## config.mk

```make
export PLATFORM = ihp-sg13g2
export DESIGN_NAME = door_access_ctrl
export DESIGN_NICKNAME = d
export VERILOG_FILES = /design/src/rtl/door_access_ctrl.sv
export SDC_FILE = /design/constraint.sdc
export NUM_CORES = 1
export LEC_CHECK = 0
export CAP_MARGIN = 20
export CORE_MARGIN = 25
export CORE_UTILIZATION = 55
export CTS_CLUSTER_DIAMETER = 200
export DETAILED_ROUTE_END_ITERATION = 10
export DONT_BUFFER_PORTS = 1
export PLACE_DENSITY = 0.73
export SYNTH_ARGS = -nofsm -noshare
export SYNTH_HDL_FRONTEND = slang
export SYNTH_SLANG_ARGS = --single-unit
```

## constraint.sdc

```tcl
create_clock -name clk -period 1.9 [get_ports clk]
set_clock_uncertainty 0.1 [all_clocks]
set_input_delay 0.19 -clock clk [delete_from_list [all_inputs] [get_ports clk]]
set_output_delay 0.19 -clock clk [all_outputs]
set_load 0.005 [all_outputs]
```

## src/rtl/door_access_ctrl.sv

```systemverilog
// Keypad code entry, password compare, unlock/keyEnable pulse generation and
// failed-attempt lockout for the door lock.
module door_access_ctrl #(
  parameter int DIGITS         = 8,
  parameter int UNLOCK_CYCLES  = 16,
  parameter int KEY_WINDOW     = 4,
  parameter int MAX_FAIL       = 3,
  parameter int LOCKOUT_CYCLES = 64,
  parameter int ENTRY_TIMEOUT  = 32
) (
  input  logic                  clk,
  input  logic                  reset,
  input  logic                  keyValid,
  input  logic [3:0]            keyDigit,
  input  logic                  keyClear,
  input  logic [4*DIGITS-1:0]   storedPass,
  output logic                  unlockDoor,
  output logic                  keyEnable,
  output logic                  alarm,
  output logic [1:0]            failCount
);

  localparam int PW   = 4*DIGITS;
  localparam int DCW  = $clog2(DIGITS+1);
  localparam int CMAX = (UNLOCK_CYCLES > LOCKOUT_CYCLES) ?
                        ((UNLOCK_CYCLES > ENTRY_TIMEOUT) ? UNLOCK_CYCLES : ENTRY_TIMEOUT) :
                        ((LOCKOUT_CYCLES > ENTRY_TIMEOUT) ? LOCKOUT_CYCLES : ENTRY_TIMEOUT);
  localparam int CW   = $clog2(CMAX+1);

  typedef enum logic [2:0] {IDLE, ENTRY, CHECK, UNLOCK, FAIL, LOCKOUT} state_t;

  state_t          state, state_n;
  logic [PW-1:0]   entry, entry_n;
  logic [DCW-1:0]  dcnt, dcnt_n;
  logic [CW-1:0]   cnt, cnt_n;    // entry idle timer / unlock / lockout timer
  logic [1:0]      fail_n;

  always_ff @(posedge clk or posedge reset) begin
    if (reset) begin
      state      <= IDLE;
      entry      <= '0;
      dcnt       <= '0;
      cnt        <= '0;
      failCount  <= '0;
      unlockDoor <= 1'b0;
      keyEnable  <= 1'b0;
      alarm      <= 1'b0;
    end else begin
      state      <= state_n;
      entry      <= entry_n;
      dcnt       <= dcnt_n;
      cnt        <= cnt_n;
      failCount  <= fail_n;
      unlockDoor <= (state_n == UNLOCK);
      // cnt counts UNLOCK cycles from 0, so the window opens on the second one
      keyEnable  <= (state == UNLOCK) && (cnt < CW'(KEY_WINDOW));
      alarm      <= (state_n == LOCKOUT);
    end
  end

  always_comb begin
    state_n = state;
    entry_n = entry;
    dcnt_n  = dcnt;
    cnt_n   = cnt;
    fail_n  = failCount;
    case (state)
      IDLE: begin
        if (keyValid) begin
          entry_n = {entry[PW-5:0], keyDigit};
          dcnt_n  = DCW'(1);
          cnt_n   = '0;
          state_n = (DCW'(DIGITS) == DCW'(1)) ? CHECK : ENTRY;
        end
      end
      ENTRY: begin
        if (keyClear || (!keyValid && cnt == CW'(ENTRY_TIMEOUT-1))) begin
          entry_n = '0;
          dcnt_n  = '0;
          cnt_n   = '0;
          state_n = IDLE;
        end else if (keyValid) begin
          entry_n = {entry[PW-5:0], keyDigit};
          dcnt_n  = dcnt + DCW'(1);
          cnt_n   = '0;
          if (dcnt + DCW'(1) == DCW'(DIGITS)) state_n = CHECK;
        end else begin
          cnt_n = cnt + CW'(1);
        end
      end
      CHECK: begin
        cnt_n  = '0;
        dcnt_n = '0;
        if (entry == storedPass) begin
          fail_n  = '0;
          state_n = UNLOCK;
        end else begin
          fail_n  = failCount + 2'd1;
          state_n = (fail_n == 2'(MAX_FAIL)) ? LOCKOUT : FAIL;
        end
      end
      FAIL: begin
        entry_n = '0;
        state_n = IDLE;
      end
      UNLOCK: begin
        if (cnt == CW'(UNLOCK_CYCLES-1)) begin
          entry_n = '0;
          cnt_n   = '0;
          state_n = IDLE;
        end else begin
          cnt_n = cnt + CW'(1);
        end
      end
      LOCKOUT: begin
        if (cnt == CW'(LOCKOUT_CYCLES-1)) begin
          entry_n = '0;
          cnt_n   = '0;
          fail_n  = '0;
          state_n = IDLE;
        end else begin
          cnt_n = cnt + CW'(1);
        end
      end
      default: state_n = IDLE;
    endcase
  end

endmodule

```

# After elaboration in Yosys (flattened, before gate mapping)
# Cells that the tools add are included.
[word_totals]
regBits = 51
inputBits = 40
[classes]
n_lt_le_gt_ge = 1
add_sub_neg = 3
reduce_logical = 13
eq_ne = 17
n_mux = 27
[ops]
columns = ["cell", "count"]
rows = [
  ["one-hot mux 32 bit (5 select lines)", 1],
  ["two-way mux 32 bit", 4],
  ["two-way mux 7 bit", 5],
  ["one-hot mux 7 bit (5 select lines)", 1],
  ["== test 32 bit", 1],
  ["two-way mux 3 bit", 7],
  ["one-hot mux 3 bit (5 select lines)", 1],
  ["two-way mux 4 bit", 3],
  ["one-hot mux 4 bit (3 select lines)", 1],
  ["nonzero test 5 bit", 2],
  ["== test 3 x 2 -> 1 bit, second input constant", 3],
  ["== test 3 bit, second input constant", 3],
  ["adder 7 x 1 -> 7 bit, second input constant", 1],
  ["== test 7 x 4 -> 1 bit, second input constant", 1],
  ["== test 7 x 5 -> 1 bit, second input constant", 1],
  ["== test 7 x 6 -> 1 bit, second input constant", 1],
  ["less-than comparator 7 x 3 -> 1 bit, second input constant", 1],
  ["AND reduction 3 bit", 2],
  ["adder 4 x 1 -> 4 bit, second input constant", 1],
  ["== test 4 bit, second input constant", 1],
  ["two-way mux 2 bit", 2],
  ["inequality test 2 bit, second input constant", 2],
  ["one-hot mux 2 bit (2 select lines)", 1],
  ["AND reduction 2 bit", 2],
  ["12 further kinds", 13],
]

# Logic depth before layout (Yosys ltp)
# Gate-level depths: netlist (run 1).
[depth]
word_depth = 7
ltp_mapped = 8
depth_no_buf = 5

# Least setup slack after synthesis (run 1)
# No wires, ideal clock.
[synth_timing]
path_type = "reg-to-reg"
start = "register cnt[1]"
end = "register entry[0]"
setup_time_ns = 0.121
arrival_time_ns = 0.984
t_required_ns = 1.679
path_stages_with_launch = 9
setup_slack_ns = 0.694
cell_sequence = "dfrbpq_1 -> and3_1 -> buf_2 -> nand4_1 -> a21o_1 -> a22oi_1 -> buf_4 -> buf_8 -> o21ai_1"
[synth_between]
elab_chain_cells = 5
word_cells_on_any_way = 10
classes_between = "5 x eq/ne; 2 x mux; 3 x reduce/logical"
[synth_lines]
columns = ["item", "line", "text"]
rows = [
  ["start: declaration", "35", "logic [CW-1:0] cnt, cnt_n;"],
  ["start signal: assignment", "52", "cnt <= cnt_n;"],
  ["== test 7 x 5 -> 1 bit", "77", "if (keyClear || (!keyValid && cnt == CW'(ENTRY_TIMEOUT-1))) begin"],
  ["logical AND 1 bit", "77", ""],
  ["logical OR 1 bit", "77", ""],
  ["two-way mux 32 bit", "77", ""],
  ["one-hot mux 32 bit (5 select lines)", "67", "case (state)"],
  ["end signal: assignment", "50", "entry <= entry_n;"],
  ["end: declaration", "33", "logic [PW-1:0] entry, entry_n;"],
]
# Several ways; a longest one is shown, not always the timed one.
# A chain may end at the register's enable or synchronous reset.

# Final worst setup path (run 1)
[layout_timing]
start = "register state[1]"
end = "register entry[27]"
[layout_between]
elab_chain_cells = 3
word_cells_on_any_way = 10
classes_between = "6 x eq/ne; 1 x mux; 3 x reduce/logical"
[layout_lines]
columns = ["item", "line", "text"]
rows = [
  ["start: declaration", "32", "state_t state, state_n;"],
  ["start signal: assignment", "49", "state <= state_n;"],
  ["== test 3 x 2 -> 1 bit (tied with other cells)", "67", ""],
  ["nonzero test 5 bit (no line) (tied with other cells)", "--", ""],
  ["AND reduction 3 bit (no line)", "--", ""],
]
# Several ways; a longest one is shown, not always the timed one.

==> impl_metrics.tcl, run 1 <==
set metrics [dict create \
    run_status "completed" \
    rsz0062_at_grt "no" \
    power_density_mw_per_mm2 401.8 \
    dp_hpwl_mm 7.574 \
    ant_nets 0 \
    drtIter0Drc 212 \
    hp-class "primary input to flop" \
    synth_compound_area_share_pct 12.64 \
    placedCellCount 329 \
    slew_viol_final 0 \
    grt_use_total_pct 6.367 \
    fin_ws_ns 0.2296 \
    r2r-end "entry[27]" \
    synth_area_per_cell_sq_um 16.08 \
    rr_worst_depth 6 \
    dr.pass1.iters 4 \
    vdd.ir_drop.worst_v 0.003226 \
    fillCellCount 504 \
    syn_nets 365 \
    dp_slack_ns 0.2761 \
    die_h_um 147.5 \
    synth.cell_area_sq_mm 0.005225 \
    cts_resized 0 \
    leakagePower_nw 255.7 \
    initial_core_util_pct 57.03 \
    routed_via_density 6.572 \
    worstHoldEndpoint "dcnt[0]" \
    postCtsHoldBufs 6 \
    crit_path_end_kind "flop" \
    synthMuxAreaShare_pct 0.3472 \
    fin_util_pct 58.99 \
    path_depth 6 \
    gp_congestion 0.5120 \
    period_minus_slack_ns 1.670 \
    portBuffers 0 \
    critPathBufInv 1 \
    vias 2320 \
    grt_pass1_vias 2254 \
    worstMarginPinSlew_ns 0.4300 \
    cts-root-buf "buf_4" \
    placed_cell_area_sq_mm 0.005120 \
    stdcell_count 353 \
    core-area_sq_mm 0.009163 \
    r2r_start "state[1]" \
    cts_tree "done" \
    drv_fanout 0 \
    cts_sinks 51 \
    finalInstanceArea_sq_mm 0.005405 \
    finalSetupViolations 0 \
    synth-seq-area-share_pct 47.81 \
    ys_ff_latch 51 \
    grt_pass1_wl_mm 15.41 \
    hold_viol 0 \
    netlist_instances 325 \
    yosys.area_share.simple_pct 18.68 \
    htree_num_levels 3 \
    antenna_found_initial 0 \
    cts.path.max_buffers 2 \
    cts_buffers 9 \
    syn2layout_area_growth_pct 3.438 \
    design.die.area_sq_mm 0.02175 \
    path_common_cell "o21ai_1" \
    taps 0 \
    critPathKind "flop to flop" \
    max_cap_viol_count 0 \
    total_power_mw 2.172 \
    drive_gt1_share_pct 4.249 \
    synth_comb_area_leader "simple AND/OR/NAND/NOR gates" \
    die-width_um 147.5 \
    wl_mm 9.984 \
    yosysWarnings 1 \
    synth-xor-area-share_pct 11.11 \
    drc 0 \
    min_period_over_period_pct 87.91 \
    num_rows 25 \
    relSlewSlack_pct 82.85 \
    grt.overflow.total 0 \
    cp.required_ns 1.90 \
    cpPeakStageDelay_ns 0.38 \
    critPathSlowestCell "o21ai_1" \
    ios 45 \
    nets 390 \
    hold_depth 3 \
    clk_latency_ns 0.23 \
    yosys.cell_types.count 31 \
    path_delay_family "simple AND/OR/NAND/NOR gates" \
    tns_ns 0 \
    postCtsSetupRepairBufs 0 \
    crit_arrival_ns 1.67 \
    worstHoldStart "keyValid" \
    worst-path-max-fanout 8 \
    path_cells "nand2b_2, or3_1, o21ai_1, buf_1, nand3_1, o21ai_1" \
    holdWs_ns 0.06292 \
    clock.fmax_mhz 598.7 \
    grt_max_degree 26 \
    antenna_cells 0 \
    rrSetupSlack_ns 0.23 \
    start_kind "flop" \
    routedWlPerCell_um 28.28 \
    path_clk_slew_ns 0.05 \
]
## final cells by class
class,count,area (sq um),area share (%)
inverter,41,223.2,4.129
multi-input combinational,215,2235,41.36
clock buffer,9,130.6,2.417
timing repair buffer,32,290.3,5.371
clock inverter,5,27.22,0.5035
sequential,51,2498,46.22
## cell families after synthesis
kind of cell | Yosys count
AND/OR/NAND/NOR | 106
AO/OA/AOI/OAI | 68
buffers and inverters | 59
flip-flops | 51
XOR/XNOR | 40
multiplexers | 1
## state kept, by name, summed over array words and instances (netlist names)
register / flops
alarm: 1
cnt: 7
dcnt: 4
entry: 32
failCount: 2
keyEnable: 1
state: 3
unlockDoor: 1
## layout by cell type, fill, tap and decap left out, types with 2 or more instances in the layout
cell type      netlist  final
dlygate4sd3_1        0      6
and2_1               2      2
nor3_1               3      3
buf_4                2      9
a221oi_1             3      3
nand4_1             13     13
nand2b_2             2      2
nand2b_1             2      2
xnor2_1             33     33
buf_2                5      2
a22oi_1              4      4
nor2b_1              3      3
inv_1               41     46
o21ai_1             46     46
and3_1               2      2
buf_1                4     24
dfrbpq_1            51     51
nor2_1              14     14
a21o_1               4      4
xor2_1               7      7
a21oi_1             10     10
nand3_1             39     39
nor4_1               3      3
nand2_1             18     18
## Yosys cell counts (all sizes together)
cell	n	share of area (%)
dfrbpq	51	48
o21ai	46	8.0
inv	41	4.3
nand3	39	6.8
xnor2	33	9.2
buf	18	5.1
nand2	18	2.5
nor2	14	1.9
nand4	13	2.7
a21oi	11	2.0
xor2	7	1.9
a21o	4	0.97
a22oi	4	0.83
nand2b	4	0.90
nor4	4	1.0
a221oi	3	0.83
nor2b	3	0.52
nor3	3	0.52
and2	2	0.35
and3	2	0.49
mux2	1	0.35
nand3b	1	0.24
or2	1	0.17
or3	1	0.24
or4	1	0.28
## worst max-delay path by stage
| stage | start | end |
|---|---|---|
| after CTS | state[0] | entry[21] |
| after detailed placement | state[0] | entry[21] |
| final | state[1] | entry[27] |
| after global routing | state[0] | entry[21] |
| after floorplan | reset | alarm |
| after global placement | cnt[1] | entry[16] |
## worst min-delay path, stage by stage
cell     delay, ns
nor3_1        0.03
o21ai_1       0.09
o21ai_1       0.05
## layer usage
metal | up-vias | wire length [um] | track usage, %
Metal1 | 1196 | - | -
Metal2 | 1080 | 5486 | 15.93
Metal3 | 44 | 4299 | 10.11
Metal4 | 0 | 199 | 0.08453
Metal5 | - | 0 | 0
## power breakdown
group / internal, mW / switching (mW)
clock: 0.183 / 0.232
sequential: 1.51 / 0.0387
combinational: 0.0816 / 0.129
total: 1.77 / 0.400
Power figures use the tool's default switching activity.
==> inputs of run 2 (changes only) <==
Settings changed: CELL_PAD_IN_SITES_DETAIL_PLACEMENT from default to 0, CELL_PAD_IN_SITES_GLOBAL_PLACEMENT from default to 2, CORE_UTILIZATION 55 to 41, PLACE_DENSITY 0.73 to default, PLACE_DENSITY_LB_ADDON from default to 0.1.
==> run 2 against run 1 <==
Global-route usage down 0.68 points. Non-clock buffer count increased by 3. Register-to-register slack got worse by 0.05 ns. Flip-flop and latch count unchanged. Wire length grew 9.9%. Count of clock-buffer cells in the layout stayed put. First-iteration DRC count down 17%. Via count is 3.5% lower. Final cell count is 0.85% higher. Sequential share of layout area down 0.31 points. Clock power is 4% higher. Setup slack lost 0.052 ns. Critical endpoint is now entry[0].
==> impl_metrics.tcl, run 2 (synthesis gave the netlist of run 1 again) <==
set metrics [dict create \
    max_cap_viol_count 0 \
    clk_latency_ns 0.24 \
    nets 393 \
    syn2layout_area_growth_pct 4.132 \
    htree_num_levels 3 \
    cts.path.max_buffers 2 \
    die_h_um 162.9 \
    seq_area_sq_mm 0.002498 \
    drv_fanout 0 \
    leakagePower_nw 443.6 \
    slew_viol_final 0 \
    ios 45 \
    vias 2239 \
    crit_arrival_ns 1.73 \
    fin_util_pct 44.19 \
    wl_metal4_um 250 \
    grt_pass1_wl_mm 16.19 \
    worstHoldEndpoint "dcnt[0]" \
    portBuffers 0 \
    r2r-end "entry[0]" \
    cts_tree "done" \
    largest_register_ff_count 32 \
    finalSetupViolations 0 \
    grt_max_degree 25 \
    rsz0062_at_grt "no" \
    worstMarginPinSlew_ns 0.4257 \
    design.die.area_sq_mm 0.02653 \
    taps 0 \
    tns_ns 0 \
    drc 0 \
    initial_core_util_pct 42.44 \
    worstHoldStart "keyValid" \
    antenna_cells 0 \
    routedWlPerCell_um 30.81 \
    drtIter0Drc 177 \
    hold_viol 0 \
    start_kind "flop" \
    final_common_cell "dfrbpq_1" \
    relSlewSlack_pct 83.02 \
    final_cell_mix "dfrbpq_1, inv_1, o21ai_1" \
    period_minus_slack_ns 1.723 \
    wl_mm 10.97 \
    drive_gt1_share_pct 5.056 \
    grt.overflow.total 0 \
    run_status "completed" \
    dp_hpwl_mm 8.213 \
    total_power_mw 2.196 \
    antenna_found_initial 0 \
    cp.required_ns 1.90 \
    critPathKind "flop to flop" \
    num_rows 29 \
    cts_buffers 9 \
    top_register "entry" \
    hp-class "primary input to flop" \
    gp_congestion 0.4969 \
    wl_metal3_mm 4.344 \
    drt-metal2-wl_mm 6.375 \
    multi_input_area_sq_mm 0.002235 \
    routed_via_density 6.289 \
    grt_pass1_vias 2246 \
    path_clk_slew_ns 0.06 \
    crit_path_end_kind "flop" \
    dr.pass1.iters 4 \
    core-area_sq_mm 0.01231 \
    power_density_mw_per_mm2 403.6 \
    rr_worst_depth 7 \
    clock.fmax_mhz 580.4 \
    largestRegisters "entry: 32 flops, cnt: 7 flops, dcnt: 4 flops" \
    hold_depth 3 \
    worst-path-max-fanout 8 \
    rrSetupSlack_ns 0.18 \
    cts_sinks 51 \
    grt_use_total_pct 5.691 \
    ant_nets 0 \
    cts-root-buf "buf_4" \
    min_period_over_period_pct 90.68 \
    r2r_start "state[1]" \
    die-width_um 162.9 \
    fillCellCount 778 \
    vdd.ir_drop.worst_v 0.003454 \
]
[run 2: changes by cell type in the layout (fill, tap and decap cells not counted), sizes merged]
cell,change
buf,+2
dlygate4sd3,+1
[run 2: repair_timing]
action,4_1_cts,5_1_grt
hold buffers,7,0
hold endpoints to repair,25,0
setup endpoints to repair,0,1
resized for setup,0,1
setup buffers,0,1
[run 2: stage by stage]
| stage | worst slack [ns] | hold WS, ns | instances | cell area (sq um) |
|---|---|---|---|---|
| after CTS | 0.03505 | 0.04935 | 351 | 5403 |
| after detailed placement | 0.3103 | 0.1947 | 330 | 5131 |
| after global placement | 0.3794 | 0.1918 | 330 | 5131 |
| after global routing | 0.03484 | 0.04791 | 356 | 5441 |
| after floorplan | 0.5098 | 0.1749 | 325 | 5225 |
| final | 0.1772 | 0.05540 | 356 | 5441 |
[run 2: cell type report]
class,instances,share of cell area (%)
multi-input combinational,215,41.08
clock buffer,9,2.401
timing repair buffer,35,6.002
clock inverter,5,0.5002
inverter,41,4.101
sequential,51,45.92
[run 2: how the worst max path moves through the flow]
stage	end	cells past startpoint	slack [ns]	start
final	entry[0]	7	0.18	state[1]
after global routing	entry[0]	7	0.03	state[1]
after CTS	entry[0]	7	0.04	state[1]
after detailed placement	entry[16]	7	0.31	state[1]
after global placement	entry[16]	7	0.38	state[1]
after floorplan	alarm	1	0.51	reset
[run 2: routing by layer]
layer / up-vias / share of wire [%] / track usage (%)
Metal3: 43 / 40 / 7.866
Metal2: 996 / 58 / 15.83
Metal1: 1200 / - / -
Metal5: - / 0 / 0
Metal4: 0 / 2.3 / 0
[run 2: critical path: stages (launching register included)]
cell and delay [ns]:
dfrbpq_1 0.24, nand2b_2 0.17, or3_1 0.22, o21ai_1 0.18
buf_2 0.17, nand3_1 0.09, dlygate4sd3_1 0.39, o21ai_1 0.04
[run 2: where the power goes]
group,switching [mW],total [mW],internal (mW)
registers,0.0375,1.54,1.51
clock network,0.250,0.433,0.183
logic,0.134,0.219,0.0856
total,0.421,2.20,1.78
==> inputs of run 3 (changes only) <==
Settings changed: CELL_PAD_IN_SITES_DETAIL_PLACEMENT 0 to 1, PLACE_DENSITY from default to 0.8, PLACE_DENSITY_LB_ADDON 0.1 to default.
==> run 3 against run 2 <==
Global-route usage increased by 0.33 points. Design area is 1.4% higher. Utilization is 0.62 points higher. Count of clock-buffer cells in the layout unchanged. Final cell count is 1.4% higher. Clock power about the same. Total power increased by 1.0%. Critical path type unchanged. Combinational power grew 9%.
==> impl_metrics.tcl, run 3 (synthesis gave the netlist of run 1 again) <==
set metrics [dict create \
    cp.required_ns 1.91 \
    holdWs_ns 0.05450 \
    ant_nets 0 \
    period_minus_slack_ns 1.710 \
    relSlewSlack_pct 81.95 \
    cts_buffers 9 \
    vias 2321 \
    crit_arrival_ns 1.72 \
    max_cap_viol_count 0 \
    dr.max_layer_used "Metal5" \
    portBuffers 0 \
    nets 398 \
    wl_mm 11.50 \
    routed_via_density 6.429 \
    cpPeakStageDelay_ns 0.39 \
    final_common_cell "dfrbpq_1" \
    hp-class "primary input to flop" \
    core-area_sq_mm 0.01231 \
    wl_metal4_um 228 \
    top_register "entry" \
    dp_hpwl_mm 8.584 \
    grt.overflow.total 0 \
    taps 0 \
    min_period_over_period_pct 90.02 \
    drtIter0Drc 156 \
    htree_num_levels 3 \
    clock.fmax_mhz 584.6 \
    placedCellCount 330 \
    drive_gt1_share_pct 5.263 \
    path_cells "buf_1, nor2_1, nand2b_1, o21ai_1, buf_2, buf_1, nand3_1, dlygate4sd3_1, o21ai_1" \
    slew_viol_final 0 \
    antenna_found_initial 0 \
    num_rows 29 \
    clk_latency_ns 0.24 \
    power_density_mw_per_mm2 402.1 \
    cts.path.max_buffers 2 \
    largest_register_ff_count 32 \
    worstMarginPinSlew_ns 0.4527 \
    finalSetupViolations 0 \
    placed_cell_area_sq_mm 0.005162 \
    antenna_cells 0 \
    dp_slack_ns 0.2658 \
    gp_congestion 0.4968 \
    dr.pass1.iters 4 \
    grt_pass1_vias 2404 \
    syn2layout_area_growth_pct 5.590 \
    die_h_um 162.9 \
    die-width_um 162.9 \
    path_clk_slew_ns 0.05 \
    drt-metal2-wl_mm 6.453 \
    critPathKind "flop to flop" \
    stdcell_count 361 \
    vdd.ir_drop.worst_v 0.004842 \
    finalInstanceArea_sq_mm 0.005518 \
    design.die.area_sq_mm 0.02653 \
    grt_max_degree 28 \
    tns_ns 0 \
    worst-path-max-fanout 6 \
    fin_util_pct 44.81 \
    grt_use_total_pct 6.022 \
    cts-root-buf "buf_4" \
    worstHoldStart "keyValid" \
    r2r_start "state[0]" \
    rsz0062_at_grt "no" \
    hold_viol 0 \
    wl_metal3_mm 4.817 \
    routedWlPerCell_um 31.87 \
    cts_tree "done" \
    ios 45 \
    total_power_mw 2.219 \
    start_kind "flop" \
    drv_fanout 0 \
    run_status "completed" \
    initial_core_util_pct 42.44 \
    fin_ws_ns 0.1896 \
    cts_sinks 51 \
    final_cell_mix "dfrbpq_1, inv_1, o21ai_1" \
    grt_pass1_wl_mm 17.36 \
    critPathSlowestCell "dlygate4sd3_1" \
    startpoint "state[0]" \
    fillCellCount 873 \
    drc 0 \
    largestRegisters "entry: 32 flops, cnt: 7 flops, dcnt: 4 flops" \
    leakagePower_nw 409.5 \
    crit_path_end_kind "flop" \
]
run 3: cell type report:
class	count	area (sq um)	area share (%)
clock buffers	9	130.6	2.368
clock inverters	5	27.22	0.4933
inverters	41	223.2	4.045
multi-input cells	215	2235	40.51
flip-flops and latches	51	2498	45.28
repair buffers	40	402.8	7.300
run 3: routing by layer:
layer / global-route usage [%] / vias to the layer above
Metal1: - / 1204
Metal3: 8.834 / 47
Metal5: 0 / -
Metal2: 16.08 / 1068
Metal4: 0 / 2
run 3: power breakdown:
part / internal, mW / switching, mW
Sequential: 1.51 / 0.0393
Combinational: 0.0974 / 0.140
Clock: 0.183 / 0.252
Total: 1.79 / 0.432
run 3: worst paths after layout:
check                            endpoint  slack [ns]  cells past startpoint
worst min register to register  entry[31]        0.21                      2
worst min-delay path              dcnt[0]        0.05                      3
worst max-delay path             entry[1]        0.19                      9
worst max register to register   entry[1]        0.19                      9
min in group asynchronous           alarm        0.19                      1
max in group asynchronous        entry[3]        1.06                      3
run 3: critical path, delay by kind of cell (launching register included):
| kind | cells | cell delay, ns |
|---|---|---|
| AND/OR/NAND/NOR | 3 | 0.38 |
| flip-flops | 1 | 0.24 |
| AO/OA/AOI/OAI | 2 | 0.09 |
| buffers and inverters | 4 | 0.77 |
run 3: what timing repair did:
action,in CTS,in global routing
resized for setup,0,0
hold buffers,8,0
setup endpoints to repair,0,1
setup buffers,0,4
endpoints found under the hold margin,28,0
